### config.mk
export PLATFORM = asap7
export DESIGN_NAME = demux_router
export DESIGN_NICKNAME = d
export VERILOG_FILES = /design/src/rtl/demux_pkg.sv /design/src/rtl/demux_slot.sv /design/src/rtl/demux_router.sv
export SDC_FILE = /design/constraint.sdc
export NUM_CORES = 1
export LEC_CHECK = 0
export BUFFER_PORTS_ARGS = -buffer_cell BUFx4_ASAP7_75t_R
export CAP_MARGIN = 20
export CORE_ASPECT_RATIO = 0.75
export CORE_MARGIN = 2
export CORE_UTILIZATION = 50
export CORNER = BC
export DETAILED_ROUTE_END_ITERATION = 10
export PLACE_DENSITY = 0.78
export SLEW_MARGIN = 20
export SYNTH_ARGS = -nofsm -noshare
export SYNTH_HDL_FRONTEND = slang
export SYNTH_HIERARCHICAL = 1
export SYNTH_MINIMUM_KEEP_SIZE = 0
export SYNTH_SLANG_ARGS = --single-unit
export TNS_END_PERCENT = 50
### constraint.sdc
# times in ps, capacitances in fF
create_clock -name clk -period 340 [get_ports clk]
set_clock_uncertainty 5 [all_clocks]
set_input_delay 51 -clock clk [delete_from_list [all_inputs] [get_ports clk]]
set_output_delay 51 -clock clk [all_outputs]
set_load 1 [all_outputs]
### src/rtl/demux_pkg.sv
// demux_pkg: shared types and constants for the demux_router slice.
package demux_pkg;

    // Occupancy of one output slot.
    typedef enum logic {
        SLOT_EMPTY = 1'b0,
        SLOT_FULL  = 1'b1
    } slot_st_t;

    // Width of the out-of-range beat counter.
    localparam int ERR_CNT_W = 8;

    // Increment that sticks at the all-ones value instead of wrapping.
    function automatic logic [ERR_CNT_W-1:0] sat_inc(input logic [ERR_CNT_W-1:0] value);
        return (value == {ERR_CNT_W{1'b1}}) ? value : value + 1'b1;
    endfunction

endpackage

### src/rtl/demux_slot.sv
// demux_slot: one-entry registered output slot. Loads on 'load', drains when the
// consumer takes the beat, and can drain and reload in the same cycle.
module demux_slot
    import demux_pkg::*;
#(
    parameter int WIDTH = 8
) (
    input  logic             clk,
    input  logic             rst,
    input  logic             load,
    input  logic [WIDTH-1:0] load_data,
    input  logic             out_ready,
    output logic             full,
    output logic [WIDTH-1:0] data
);

    slot_st_t         state_reg, state_next;
    logic [WIDTH-1:0] data_reg, data_next;

    // State and payload registers; reset discards any held beat.
    always_ff @(posedge clk) begin
        if (rst) begin
            state_reg <= SLOT_EMPTY;
            data_reg  <= '0;
        end else begin
            state_reg <= state_next;
            data_reg  <= data_next;
        end
    end

    // Next state: a load always wins (fill or drain+refill), otherwise drain on ready.
    // The parent only asserts load when the slot is empty or draining this cycle.
    always_comb begin
        state_next = state_reg;
        data_next  = data_reg;
        case (state_reg)
            SLOT_EMPTY: begin
                if (load) begin
                    state_next = SLOT_FULL;
                    data_next  = load_data;
                end
            end
            SLOT_FULL: begin
                if (load) begin
                    data_next = load_data;
                end else if (out_ready) begin
                    state_next = SLOT_EMPTY;
                end
            end
            default: state_next = SLOT_EMPTY;
        endcase
    end

    assign full = (state_reg == SLOT_FULL);
    assign data = data_reg;

endmodule

### src/rtl/demux_router.sv
// demux_router: 1-to-N valid/ready demultiplexer with one registered slot per output.
// Optional feature macro: DEMUX_ERR_EN adds the err pulse and err_cnt counter for
// out-of-range selects; without it such beats are accepted and silently dropped.
module demux_router
    import demux_pkg::*;
#(
    parameter int WIDTH = 8,
    parameter int N_OUT = 4,
    parameter int SEL_W = $clog2(N_OUT)
) (
    input  logic                   clk,
    input  logic                   rst,
    input  logic                   in_valid,
    output logic                   in_ready,
    input  logic [WIDTH-1:0]       in_data,
    input  logic [SEL_W-1:0]       in_sel,
    output logic [N_OUT-1:0]       out_valid,
    input  logic [N_OUT-1:0]       out_ready,
    output logic [N_OUT*WIDTH-1:0] out_data
`ifdef DEMUX_ERR_EN
    ,
    output logic                   err,
    output logic [ERR_CNT_W-1:0]   err_cnt
`endif
);

    logic [N_OUT-1:0] slot_full;
    logic [N_OUT-1:0] slot_load;
    logic [N_OUT-1:0] slot_block;
    logic             xfer;

    // A transfer never captures while reset is held, even if in_ready is high.
    assign xfer     = in_valid && in_ready && !rst;
    // Only a full, non-draining target slot can stall the input; an out-of-range
    // select matches no slot and is therefore always accepted.
    assign in_ready = ~|slot_block;

    for (genvar gi = 0; gi < N_OUT; gi++) begin : g_slot
        assign slot_block[gi] = (in_sel == SEL_W'(gi)) && slot_full[gi] && !out_ready[gi];
        assign slot_load[gi]  = xfer && (in_sel == SEL_W'(gi));

        demux_slot #(
            .WIDTH (WIDTH)
        ) u_slot (
            .clk       (clk),
            .rst       (rst),
            .load      (slot_load[gi]),
            .load_data (in_data),
            .out_ready (out_ready[gi]),
            .full      (slot_full[gi]),
            .data      (out_data[gi*WIDTH +: WIDTH])
        );
    end

    assign out_valid = slot_full;

`ifdef DEMUX_ERR_EN
    localparam logic [SEL_W:0] N_OUT_L = (SEL_W+1)'(N_OUT);

    logic                 sel_in_range;
    logic                 err_reg;
    logic [ERR_CNT_W-1:0] err_cnt_reg;

    assign sel_in_range = ({1'b0, in_sel} < N_OUT_L);

    // One-cycle error pulse and saturating count for each dropped out-of-range beat.
    always_ff @(posedge clk) begin
        if (rst) begin
            err_reg     <= 1'b0;
            err_cnt_reg <= '0;
        end else begin
            err_reg <= xfer && !sel_in_range;
            if (xfer && !sel_in_range) begin
                err_cnt_reg <= sat_inc(err_cnt_reg);
            end
        end
    end

    assign err     = err_reg;
    assign err_cnt = err_cnt_reg;
`endif

endmodule

### asap7_excerpts/config.mk
# Excerpt of asap7/config.mk
# A value set with ?= is a default, which the design's own settings replace.
export DONT_USE_CELLS          = *x1p*_ASAP7* *xp*_ASAP7*
export DONT_USE_CELLS          += SDF* ICG*
export IO_PLACER_H             ?= M4
export IO_PLACER_V             ?= M5
export MIN_ROUTING_LAYER       ?= M2
export MIN_CLK_ROUTING_LAYER   ?= M4
export MAX_ROUTING_LAYER       ?= M7
### asap7_excerpts/tech.lef
# Excerpt of asap7/lef/asap7_tech_1x_201209.lef
LAYER M1
  TYPE ROUTING ;
  DIRECTION VERTICAL ;
  PITCH 0.036 ;
  WIDTH 0.018 ;
END M1
LAYER M2
  TYPE ROUTING ;
  DIRECTION HORIZONTAL ;
  WIDTH 0.018 ;
  PITCH 0.045 0.036 ;
END M2
LAYER M3
  TYPE ROUTING ;
  DIRECTION VERTICAL ;
  PITCH 0.036 ;
  WIDTH 0.018 ;
END M3
LAYER M4
  TYPE ROUTING ;
  DIRECTION HORIZONTAL ;
  PITCH 0.048 ;
  WIDTH 0.024 ;
END M4
LAYER M5
  TYPE ROUTING ;
  DIRECTION VERTICAL ;
  PITCH 0.048 ;
  WIDTH 0.024 ;
END M5
LAYER M6
  TYPE ROUTING ;
  DIRECTION HORIZONTAL ;
  PITCH 0.064 ;
  WIDTH 0.032 ;
END M6
LAYER M7
  TYPE ROUTING ;
  DIRECTION VERTICAL ;
  PITCH 0.064 ;
  WIDTH 0.032 ;
  TYPE ROUTING ;
  DIRECTION VERTICAL ;
END M7
# Excerpt of asap7/lef/asap7sc7p5t_28_R_1x_220121a.lef
SITE asap7sc7p5t
  CLASS CORE ;
  SIZE 0.054 BY 0.270 ;
END asap7sc7p5t
### asap7_excerpts/setRC.tcl
# Excerpt of asap7/setRC.tcl
# Resistance in kohm and capacitance in fF, per um of wire. Final timing uses extracted values instead.
set_layer_rc -layer M2 -resistance 4.62311E-02 -capacitance 1.84542E-01
set_layer_rc -layer M3 -resistance 3.63251E-02 -capacitance 1.53955E-01
set_layer_rc -layer M4 -resistance 2.03083E-02 -capacitance 1.89434E-01
set_layer_rc -layer M5 -resistance 1.93005E-02 -capacitance 1.71593E-01
set_layer_rc -layer M6 -resistance 1.18619E-02 -capacitance 1.76146E-01
set_layer_rc -layer M7 -resistance 1.25311E-02 -capacitance 1.47030E-01
set_wire_rc -signal -resistance 3.23151E-02 -capacitance 1.73323E-01
set_wire_rc -clock -resistance 5.13971E-02 -capacitance 1.44549E-01
### asap7_excerpts/cells.lib
/* Parts of the Liberty data used for synthesis and timing (excerpt, values as in the source). It
   holds, for a selection of cell families, the type with the most instances after synthesis of run
   1. Some cells of the worst setup path after synthesis of run 1 are included. Some of that path's
   arcs have their delay table, with only the index points near the path's slews and loads. Units
   and nominal conditions, the same in each file, are given once. Everything else is left out. */
/* asap7/lib/NLDM/asap7sc7p5t_INVBUF_RVT_FF_nldm_220122.lib.gz */
library (asap7sc7p5t_INVBUF_RVT_FF_nldm_211120) {
  delay_model : table_lookup;
  capacitive_load_unit (1,ff);
  leakage_power_unit : "1pW";
  time_unit : "1ps";
  voltage_unit : "1V";
  nom_temperature : 0;
  nom_voltage : 0.77;
  operating_conditions (PVT_0P77V_0C) {
    process : 1;
    temperature : 0;
    voltage : 0.77;
  }
  lu_table_template (delay_template_7x7_x1) {
    variable_1 : input_net_transition;
    variable_2 : total_output_net_capacitance;
  }
  cell (BUFx6f_ASAP7_75t_R) {
    area : 0.1458;
    pin (Y) {
      direction : output;
      function : "A";
      timing () {
        related_pin : "A";
        timing_sense : positive_unate;
        timing_type : combinational;
        cell_rise (delay_template_7x7_x1) {
          index_1 ("20, 40");
          index_2 ("5.76, 11.52, 23.04");
          values ( \
            "17.0001, 19.9247, 25.3504", \
            "20.5212, 23.5191, 28.9429" \
          );
        }
      }
    }
    pin (A) {
      direction : input;
      capacitance : 1.33316;
      rise_capacitance : 1.33316;
      fall_capacitance : 1.32962;
    }
  }
  cell (INVx1_ASAP7_75t_R) {
    area : 0.04374;
    leakage_power () {
      value : 32.6162;
    }
    pin (Y) {
      direction : output;
      function : "!A";
      timing () {
        related_pin : "A";
        timing_sense : negative_unate;
        timing_type : combinational;
        cell_rise (delay_template_7x7_x1) {
          index_1 ("5, 10");
          index_2 ("0.72, 1.44, 2.88");
          values ( \
            "5.14806, 7.10554, 10.9386", \
            "6.61307, 8.77241, 12.5882" \
          );
        }
      }
    }
    pin (A) {
      direction : input;
      capacitance : 0.683716;
      rise_capacitance : 0.683678;
      fall_capacitance : 0.683716;
    }
  }
}
/* asap7/lib/NLDM/asap7sc7p5t_OA_RVT_FF_nldm_211120.lib.gz */
library (asap7sc7p5t_OA_RVT_FF_nldm_211120) {
  lu_table_template (delay_template_7x7_x1) {
    variable_1 : input_net_transition;
    variable_2 : total_output_net_capacitance;
  }
  cell (OA21x2_ASAP7_75t_R) {
    area : 0.10206;
    leakage_power () {
      value : 118.393;
    }
    pin (Y) {
      direction : output;
      function : "(A1 * B) + (A2 * B)";
      timing () {
        related_pin : "A1";
        timing_sense : positive_unate;
        timing_type : combinational;
        cell_rise (delay_template_7x7_x1) {
          index_1 ("5, 10, 20");
          index_2 ("1.44, 2.88");
          values ( \
            "15.7801, 18.3333", \
            "17.2546, 19.8084", \
            "20.0816, 22.6091" \
          );
        }
      }
    }
    pin (A1) {
      direction : input;
      capacitance : 0.618357;
      rise_capacitance : 0.61012;
      fall_capacitance : 0.618357;
    }
    pin (A2) {
      direction : input;
      capacitance : 0.64849;
      rise_capacitance : 0.64849;
      fall_capacitance : 0.648421;
    }
    pin (B) {
      direction : input;
      capacitance : 0.636321;
      rise_capacitance : 0.636321;
      fall_capacitance : 0.629252;
    }
  }
}
/* asap7/lib/NLDM/asap7sc7p5t_SIMPLE_RVT_FF_nldm_211120.lib.gz */
library (asap7sc7p5t_SIMPLE_RVT_FF_nldm_250407) {
  lu_table_template (delay_template_7x7) {
    variable_1 : input_net_transition;
    variable_2 : total_output_net_capacitance;
  }
  cell (AND4x2_ASAP7_75t_R) {
    area : 0.11664;
    pin (Y) {
      direction : output;
      function : "(A * B * C * D)";
      timing () {
        related_pin : "D";
        timing_sense : positive_unate;
        timing_type : combinational;
        cell_rise (delay_template_7x7) {
          index_1 ("5, 10, 20");
          index_2 ("2.88, 5.76");
          values ( \
            "29.5639, 34.8911", \
            "30.1883, 35.5136", \
            "31.232, 36.5554" \
          );
        }
      }
    }
    pin (A) {
      direction : input;
      capacitance : 0.656848;
      rise_capacitance : 0.655768;
      fall_capacitance : 0.656848;
    }
    pin (B) {
      direction : input;
      capacitance : 0.613642;
      rise_capacitance : 0.613642;
      fall_capacitance : 0.602716;
    }
    pin (C) {
      direction : input;
      capacitance : 0.611367;
      rise_capacitance : 0.611367;
      fall_capacitance : 0.600087;
    }
    pin (D) {
      direction : input;
      capacitance : 0.629098;
      rise_capacitance : 0.629098;
      fall_capacitance : 0.616871;
    }
  }
  cell (NOR2x1_ASAP7_75t_R) {
    area : 0.08748;
    cell_leakage_power : 45.8729;
    leakage_power () {
      value : 45.8729;
    }
    pin (Y) {
      direction : output;
      function : "(!A * !B)";
    }
    pin (A) {
      direction : input;
      capacitance : 1.08944;
      rise_capacitance : 1.05275;
      fall_capacitance : 1.08944;
    }
    pin (B) {
      direction : input;
      capacitance : 1.10419;
      rise_capacitance : 1.10419;
      fall_capacitance : 1.10223;
    }
  }
}
/* asap7/lib/NLDM/asap7sc7p5t_SEQ_RVT_FF_nldm_220123.lib */
library (asap7sc7p5t_SEQ_RVT_FF_nldm_220123) {
  cell (DFFHQNx1_ASAP7_75t_R) {
    area : 0.2916;
    leakage_power () {
      value : 150.698;
    }
    pin (QN) {
      direction : output;
      function : "IQN";
    }
    pin (CLK) {
      direction : input;
      capacitance : 0.52201;
      rise_capacitance : 0.517449;
      fall_capacitance : 0.52201;
    }
    pin (D) {
      direction : input;
      capacitance : 0.62135;
      rise_capacitance : 0.62135;
      fall_capacitance : 0.619256;
    }
    ff (IQN,IQNN) {
      clocked_on : "CLK";
      next_state : "!D";
    }
  }
}
======== Yosys cells after proc, flatten, opt, wreduce, memory -nomap -nowiden ========
Cells that the tools add are included.
word-level totals
  flip-flop bits (word level) ............. 36
  input port bits ......................... 17
  word-level logic and storage cells ...... 57
operators by class
  eq/ne operators ......................... 3
  mux-type cells .......................... 20
  bitwise logic cells ..................... 4
  reduce and logical (&&, ||, !) cells .... 22
operator list
  operator              count
  $mux W8               4
  $logic_and A1 B1 Y1   14
  $mux W1               12
  $pmux W1 S2           4
  $logic_not A1 Y1      6
  $eq A2 B2 Y1 const B  2
  $not A1 Y1            4
  $reduce_or A4 Y1      1
  $eq A2 B1 Y1 const B  1
  $logic_not A2 Y1      1

======== Longest topological paths before layout ========
Gate-level depths: netlist of run 1.
  depth in word-level cells ............... 10
  depth in mapped cells ................... 7
  mapped depth without buffers ............ 6

======== By module ========
The synthesis of run 1 kept the hierarchy.
by module, submodules not included
  module        instances  cells each  area each (um^2)  seq. area each (um^2)
  demux_slot    4          46          5.672             2.624
  demux_router  1          17          1.443             0.000

======== Worst setup path after synthesis of run 1 ========
No wires, ideal clock.
  path kind ............................... in2reg
  start ................................... in rst
  end ..................................... reg g_slot[0].u_slot.data_reg[3]
  library setup time ...................... 15.1 ps
  data arrival time ....................... 153.5 ps
  data required time ...................... 319.9 ps
  setup slack ............................. 166.4 ps
  cell stages on the path ................. 6
  path buffers ............................ 1
  cell sequence ........................... INVx1 > AND2x2 > AND4x2 > BUFx6f > AND2x4 > OA21x2
on the way
  longest elaborated chain between the ends .. 3
RTL lines
  element                 line                RTL
  from (decl)             demux_router.sv:12  input logic rst,
  $logic_not A1 Y1        demux_router.sv:33  assign xfer = in_valid && in_ready && !rst;
  $logic_and A1 B1 Y1     demux_router.sv:33
  $logic_and A1 B1 Y1     demux_router.sv:40  assign slot_load[gi] = xfer && (in_sel == SEL_W'(gi));
  named net slot_load[0]  demux_router.sv:28  logic [N_OUT-1:0] slot_load;
  to (signal assigned)    demux_slot.sv:27    data_reg <= data_next;
  to (decl)               demux_slot.sv:18    logic [WIDTH-1:0] data_reg, data_next;
The timed path passes the listed nets, and every way through them passes these cells.
A chain may end at the register's enable or synchronous reset.

======== Final worst setup path of run 1 ========
  start ................................... reg g_slot[0].u_slot.state_reg
  end ..................................... out in_ready
on the way
  longest elaborated chain between the ends .. 4
RTL lines
  element                           line                RTL
  from (decl)                       demux_slot.sv:17    slot_st_t state_reg, state_next;
  from (signal assigned)            demux_slot.sv:26    state_reg <= state_next;
  $logic_and A1 B1 Y1 (2 in a row)  demux_router.sv:39  assign slot_block[gi] = (in_sel == SEL_W'(gi)) && slot_full[gi] && !out_ready[gi];
  $reduce_or A4 Y1                  demux_router.sv:36  assign in_ready = ~|slot_block;
  $logic_not A1 Y1                  demux_router.sv:36
  to (decl)                         demux_router.sv:14  output logic in_ready,
No other way between the ends.

======== The excerpt's cells in the synthesized netlist of run 1 ========
instances and area
  cell type        count  area (um^2)
  INVx1            45     1.968
  DFFHQNx1         36     10.498
  OA21x2           36     3.674
  NOR2x1           36     3.149
  AND4x2           5      0.583
  BUFx6f           4      0.583
  other types (4)  39     3.674
  all cells        201    24.130

======== Worst setup path after synthesis of run 1, arc by arc ========
No wires, ideal clock.
start of the path
  path kind ............................... in2reg
  input arrival ........................... 51.0 ps
arc by arc
  cell type  pins     transitions   input transition (ps)  load (fF)  arc delay (ps)  output arrival (ps)
  INVx1      A to Y   fall to rise  0.0                    0.58       3.3             54.3
  AND2x2     B to Y   rise to rise  4.2                    2.52       16.2            70.5
  AND4x2     D to Y   rise to rise  11.5                   5.30       34.8            105.3
  BUFx6f     A to Y   rise to rise  23.8                   10.21      19.9            125.3
  AND2x4     A to Y   rise to rise  14.0                   0.61       13.8            139.1
  OA21x2     A1 to Y  rise to rise  5.1                    0.62       14.3            153.5
at the end point
  data arrival time ....................... 153.5 ps
  data required time ...................... 319.9 ps
  setup slack ............................. 166.4 ps

==> impl_results.md, run 1 <==
- Status: complete, no violations
- Mapped Avg Cell Area: 0.120 um2
- Initial Util: 53.6%
- Yosys top cell area share: 43.5%
- Share of the yosys chip area belonging to registers: 43.5%
- CTS Hold Bufs: 0
- Mapped Cells: 201
- DR pass1 iterations: 2
- Syn Std Cell Area: 24.1 um2
- CP dominant cell by count: INVx1
- Die Area: 120 um2
- Clock root buffer: BUFx2
- Vias/cell: 5.41
- Leak: 21.8 nW
- Clk slew on worst S/H paths: 26 ps
- Seq cells post-synth: 36
- Setup crit start kind: flop
- Largest area contributor in the netlist: DFFHQNx1
- Slew margin rel.: 81.0%
- Critical path type: reg -> out
- IO Port Bufs: 53
- Iter 0 DRT Violations: 39
- DR vias: 1622
- Syn_nets: 218
- GRT overflow: 0
- Vias in the first global route: 1565
- PnR worst setup slack: 122 ps
- CP max stage delay: 43 ps
- Drt wl/cell: 1.62 um
- M4 routed WL: 69 um
- Global-route wire length before repair: 759 um
- Max reg flops: 32
- DRC: 0
- Gates resized, CTS repair: 0
- Row count: 21
- Placed cells: 292
- M2 Wirelength: 189 um
- Netlist cell types: 10
- RSZ-0062 raised after global routing: no
- GRT Util Overall: 4.97%
- Synth warn: 36
- Non-filler instance count after layout: 300
- Max cap viols: 0
- CP cell instances: INVx1 > INVx1 > OR4x1 > AND4x2 > BUFx4
- Commonest non-fill, non-tap cell in the layout: BUFx4
- TritonCTS clock tree: built
- Worst slew pin tran: 61.0 ps
- Antenna Diode Count: 0
- Worst Path Arrival: 162 ps
- WP data required: 284 ps
- WL final: 486 um
- Fmax: 4580 MHz
- Area contributors post-synth: DFFHQNx1, OA21x2, NOR2x1
- DP Area: 30.2 um2
- Setup violations, final: 0
- Pre-CTS WS: 136 ps
- Clock latency on the worst-skew pair: 38 ps
- Sum Neg Setup Slack: 0 ps
- Fin area: 31.1 um2
- Clk buf depth: 2
- CTS sink cnt: 36
- Pins Over Slew Limit: 0
- Share of cells above drive strength 1: 53.1%
- Area grow syn2layout: 29.0%
- Slowest cell on crit path: DFFHQNx1
- P per Cell Area: 10400 nW/um2
- M3 wire len: 201 um
- Setup bufs post-CTS: 0
- Peak supply drop: 3.29 mV
- Layout fillers: 265
- Ports: 54
- CTS buffer count: 5
- Core area: 45.0 um2
- Worst Hold Class: in -> reg
- RePlAce Congestion: 0.529
- Critical Path Fanout Max: 2
- Nets: 274
- Largest net degree at the start of global routing: 18
- Final hold vios: 0
- Final Cycle Share: 64.2%
- Die height: 10.0 um
- Crit. End Element: output port
- Detailed Place HPWL: 385 um
- H-tree Lvls: 2
- Most frequent cells in the layout: BUFx4, INVx1, NOR2x1, OA21x2, DFFHQNx1
- Die width: 12.0 um
- Antenna-violating nets left: 0
- Min Clock Period, post-route: 218 ps
synthesized netlist by cell type (all sizes together):
master,number
AND2,33
AND4,5
BUF,4
DFFHQN,36
INV,47
NOR2,36
OA21,36
OR4,4
layer usage:
| metal | vias to the layer above | part of all wire [%] | track usage, % |
|---|---|---|---|
| M1 | 717 | - | - |
| M3 | 97 | 41 | 8.82 |
| M7 | - | 0 | 0 |
| M6 | 0 | 0 | 0 |
| M5 | 0 | 5.1 | 1.97 |
| M2 | 773 | 39 | 9.93 |
| M4 | 35 | 14 | 3.88 |
cell families after synthesis:
logic type | synth area share [%]
simple gates | 30.1
compound gates | 15.2
buf+inv | 11.2
flops | 43.5
where the power goes:
part	switching [mW]	leakage (nW)	total (mW)	internal [mW]
combinational	0.0159	15.1	0.0351	0.0191
sequential	0.00256	5.92	0.166	0.164
clock	0.0550	0.761	0.121	0.0665
area by class of cell:
class | instances | area (um2) | share of cell area [%]
clock buffers | 8 | 0.948 | 3.04
flip-flops and latches | 36 | 10.5 | 33.7
repair buffers | 53 | 5.41 | 17.4
multi-input cells | 114 | 10.9 | 35.1
inverters | 47 | 2.11 | 6.79
well taps | 42 | 1.22 | 3.93
critical path: cells and delay by family, from the launching register on:
family | cells | cell delay (ps)
buffers and inverters | 3 | 36
DFF | 1 | 43
and+or+nand+nor | 2 | 45
stage by stage:
step                power (mW)  hold WS (ps)  utilization [%]
floorplan                0.191          43.0                -
global placement         0.208          44.1             67.1
detailed placement       0.208          43.8             67.1
CTS                      0.324          29.2             69.2
global route             0.331          28.0             69.2
finish                   0.323          30.1             69.2
final timing paths:
kind / start / endpoint / slack (ps) / depth (start not counted)
max: g_slot[0].u_slot/full$_SDFF_PP0_ / in_ready / 122 / 5
min: out_ready[2] / g_slot[2].u_slot/full$_SDFF_PP0_ / 30 / 3
max reg2reg: g_slot[2].u_slot/full$_SDFF_PP0_ / g_slot[2].u_slot/data[7]$_SDFFE_PP0P_ / 162 / 6
min reg2reg: g_slot[2].u_slot/data[7]$_SDFFE_PP0P_ / g_slot[2].u_slot/data[7]$_SDFFE_PP0P_ / 45 / 2
Power figures use the tool's default switching activity.
==> inputs of run 2 (changes only) <==
==> constraint.sdc (replaced) <==
# times in ps, capacitances in fF
create_clock -name clk -period 230 [get_ports clk]
set_clock_uncertainty 5 [all_clocks]
set_input_delay 34.5 -clock clk [delete_from_list [all_inputs] [get_ports clk]]
set_output_delay 34.5 -clock clk [all_outputs]
set_load 1 [all_outputs]
==> run 2 against run 1 <==
Compared with the run above:
- sequential share of layout area grew 0.38 points
- count of clock-buffer cells in the layout shrank 1
- non-clock buffer count is the same
- register-to-register slack lost 110 ps
- design area shrank 1.1%
- hold slack lost 16 ps
- sequential cell count is the same
- die area is the same
- first-iteration DRC count grew 92%
==> impl_results.md, run 2 (synthesis results as in run 1) <==
- Status: complete, no violations
- Area grow syn2layout: 27.6%
- CP cell instances: INVx1 > INVx1 > OR4x1 > AND4x2 > BUFx4
- Min Clock Period, post-route: 203 ps
- Commonest non-fill, non-tap cell in the layout: BUFx4
- Initial Util: 53.6%
- CP bufs+invs: 3
- Clk buf depth: 2
- Worst slew pin tran: 59.3 ps
- Critical Path Source: g_slot[0].u_slot/full$_SDFF_PP0_
- Global-route wire length before repair: 759 um
- Final Cycle Share: 88.5%
- Reg2reg path depth: 6
- CP max stage delay: 44 ps
- Reg-to-reg endpoint: g_slot[0].u_slot/data[7]$_SDFFE_PP0P_
- Fmax: 4910 MHz
- Largest net degree at the start of global routing: 18
- Vias in the first global route: 1532
- Leak: 21.4 nW
- Antenna Diode Count: 0
- Max cap viols: 0
- Antenna-violating nets left: 0
- GRT Util Overall: 4.93%
- Vias/cell: 5.48
- Delay-heaviest family, CP: simple AND/OR/NAND/NOR gates
- CTS Hold Bufs: 0
- Die width: 12.0 um
- RSZ-0062 raised after global routing: no
- Clock latency on the worst-skew pair: 37 ps
- Detailed Place HPWL: 386 um
- DP Area: 30.2 um2
- Worst Path Arrival: 164 ps
- Setup crit end: in_ready
- Fin area: 30.8 um2
- Setup bufs post-CTS: 0
- Slowest cell on crit path: DFFHQNx1
- Levels on crit path: 5
- Core area: 45.0 um2
- Iter 0 DRT Violations: 75
- DR vias: 1639
- M4 routed WL: 59 um
- GRT overflow: 0
- WL final: 484 um
- Pins Over Slew Limit: 0
- M3 wire len: 202 um
- Slew margin rel.: 81.5%
- Max reg flops: 32
- Setup crit start kind: flop
- Clk slew on worst S/H paths: 24 ps
- Row count: 21
- Worst Hold Class: in -> reg
- DR pass1 iterations: 2
- Hold Startpoint: out_ready[0]
- Drt wl/cell: 1.62 um
- RePlAce Congestion: 0.529
- CTS sink cnt: 36
- Setup violations, final: 0
- CTS buffer count: 5
- P per Cell Area: 13800 nW/um2
- R2R Setup Slk: 53 ps
- Crit. End Element: output port
- Gates resized, CTS repair: 0
- Ports: 54
- Die height: 10.0 um
- DRC: 0
- WP data required: 191 ps
- Critical path type: reg -> out
- Final hold vios: 0
- H-tree Lvls: 2
- Most frequent cells in the layout: BUFx4, INVx1, NOR2x1, OA21x2, DFFHQNx1
- TritonCTS clock tree: built
- Nets: 274
- Critical Path Fanout Max: 2
- CP dominant cell by count: INVx1
- Die Area: 120 um2
- Clock root buffer: BUFx2
- Share of cells above drive strength 1: 52.9%
- M2 Wirelength: 198 um
- Peak supply drop: 4.75 mV
- Reg2reg start: g_slot[0].u_slot/full$_SDFF_PP0_
- IO Port Bufs: 53
- Sum Neg Setup Slack: 0 ps
-- run 2: cell types whose count changed in the layout (fill, tap and decap cells not counted), sizes merged --
cell,change
BUF,-1
-- run 2: worst min path at each step --
stage / to / cells past startpoint
2_1_floorplan: g_slot[0].u_slot/full$_SDFF_PP0_ / 2
3_3_place_gp: g_slot[3].u_slot/data[6]$_SDFFE_PP0P_ / 2
3_5_place_dp: g_slot[2].u_slot/data[7]$_SDFFE_PP0P_ / 2
4_1_cts: g_slot[0].u_slot/full$_SDFF_PP0_ / 3
5_1_grt: g_slot[0].u_slot/full$_SDFF_PP0_ / 3
6_report: g_slot[0].u_slot/full$_SDFF_PP0_ / 3
-- run 2: area by class of cell --
| class | instances | area, um2 |
|---|---|---|
| multi-input combinational | 114 | 10.9 |
| timing repair buffer | 53 | 5.41 |
| tap | 42 | 1.22 |
| inverter | 47 | 2.11 |
| sequential | 36 | 10.5 |
| fill | 267 | 14.2 |
| clock buffer | 7 | 0.598 |
-- run 2: worst reg2reg max path, stage delays in order (launching register included) --
cell	delay (ps)
DFFHQNx1	45
INVx1	11
INVx1	7
OR4x1	15
AND4x2	50
AND2x2	25
OA21x2	15
-- run 2: metal layers --
| metal | global-route usage [%] | vias to the layer above | share of wire (%) |
|---|---|---|---|
| M1 | - | 716 | - |
| M2 | 10.3 | 804 | 41 |
| M3 | 8.77 | 85 | 42 |
| M4 | 3.59 | 34 | 12 |
| M5 | 1.62 | 0 | 5.0 |
| M6 | 0 | 0 | 0 |
| M7 | 0 | - | 0 |
-- run 2: where the power goes --
part	switching, mW	internal (mW)	total, mW	leakage [nW]
Sequential	0.00381	0.242	0.246	5.92
Clock	0.0762	0.0503	0.126	0.391
Combinational	0.0236	0.0282	0.0518	15.1
Total	0.104	0.320	0.424	21.4
-- run 2: per-stage QoR --
stage	hold slack (ps)	setup slack [ps]	power, mW	std cells	utilization, %
after floorplan	39.2	59.6	0.282	201	-
after detailed placement	43.8	42.8	0.308	292	67.1
after global placement	44.1	44.1	0.308	292	67.1
after global routing	13.3	20.8	0.435	299	68.4
final	14.4	26.5	0.424	299	68.4
after CTS	14.0	26.9	0.426	299	68.4
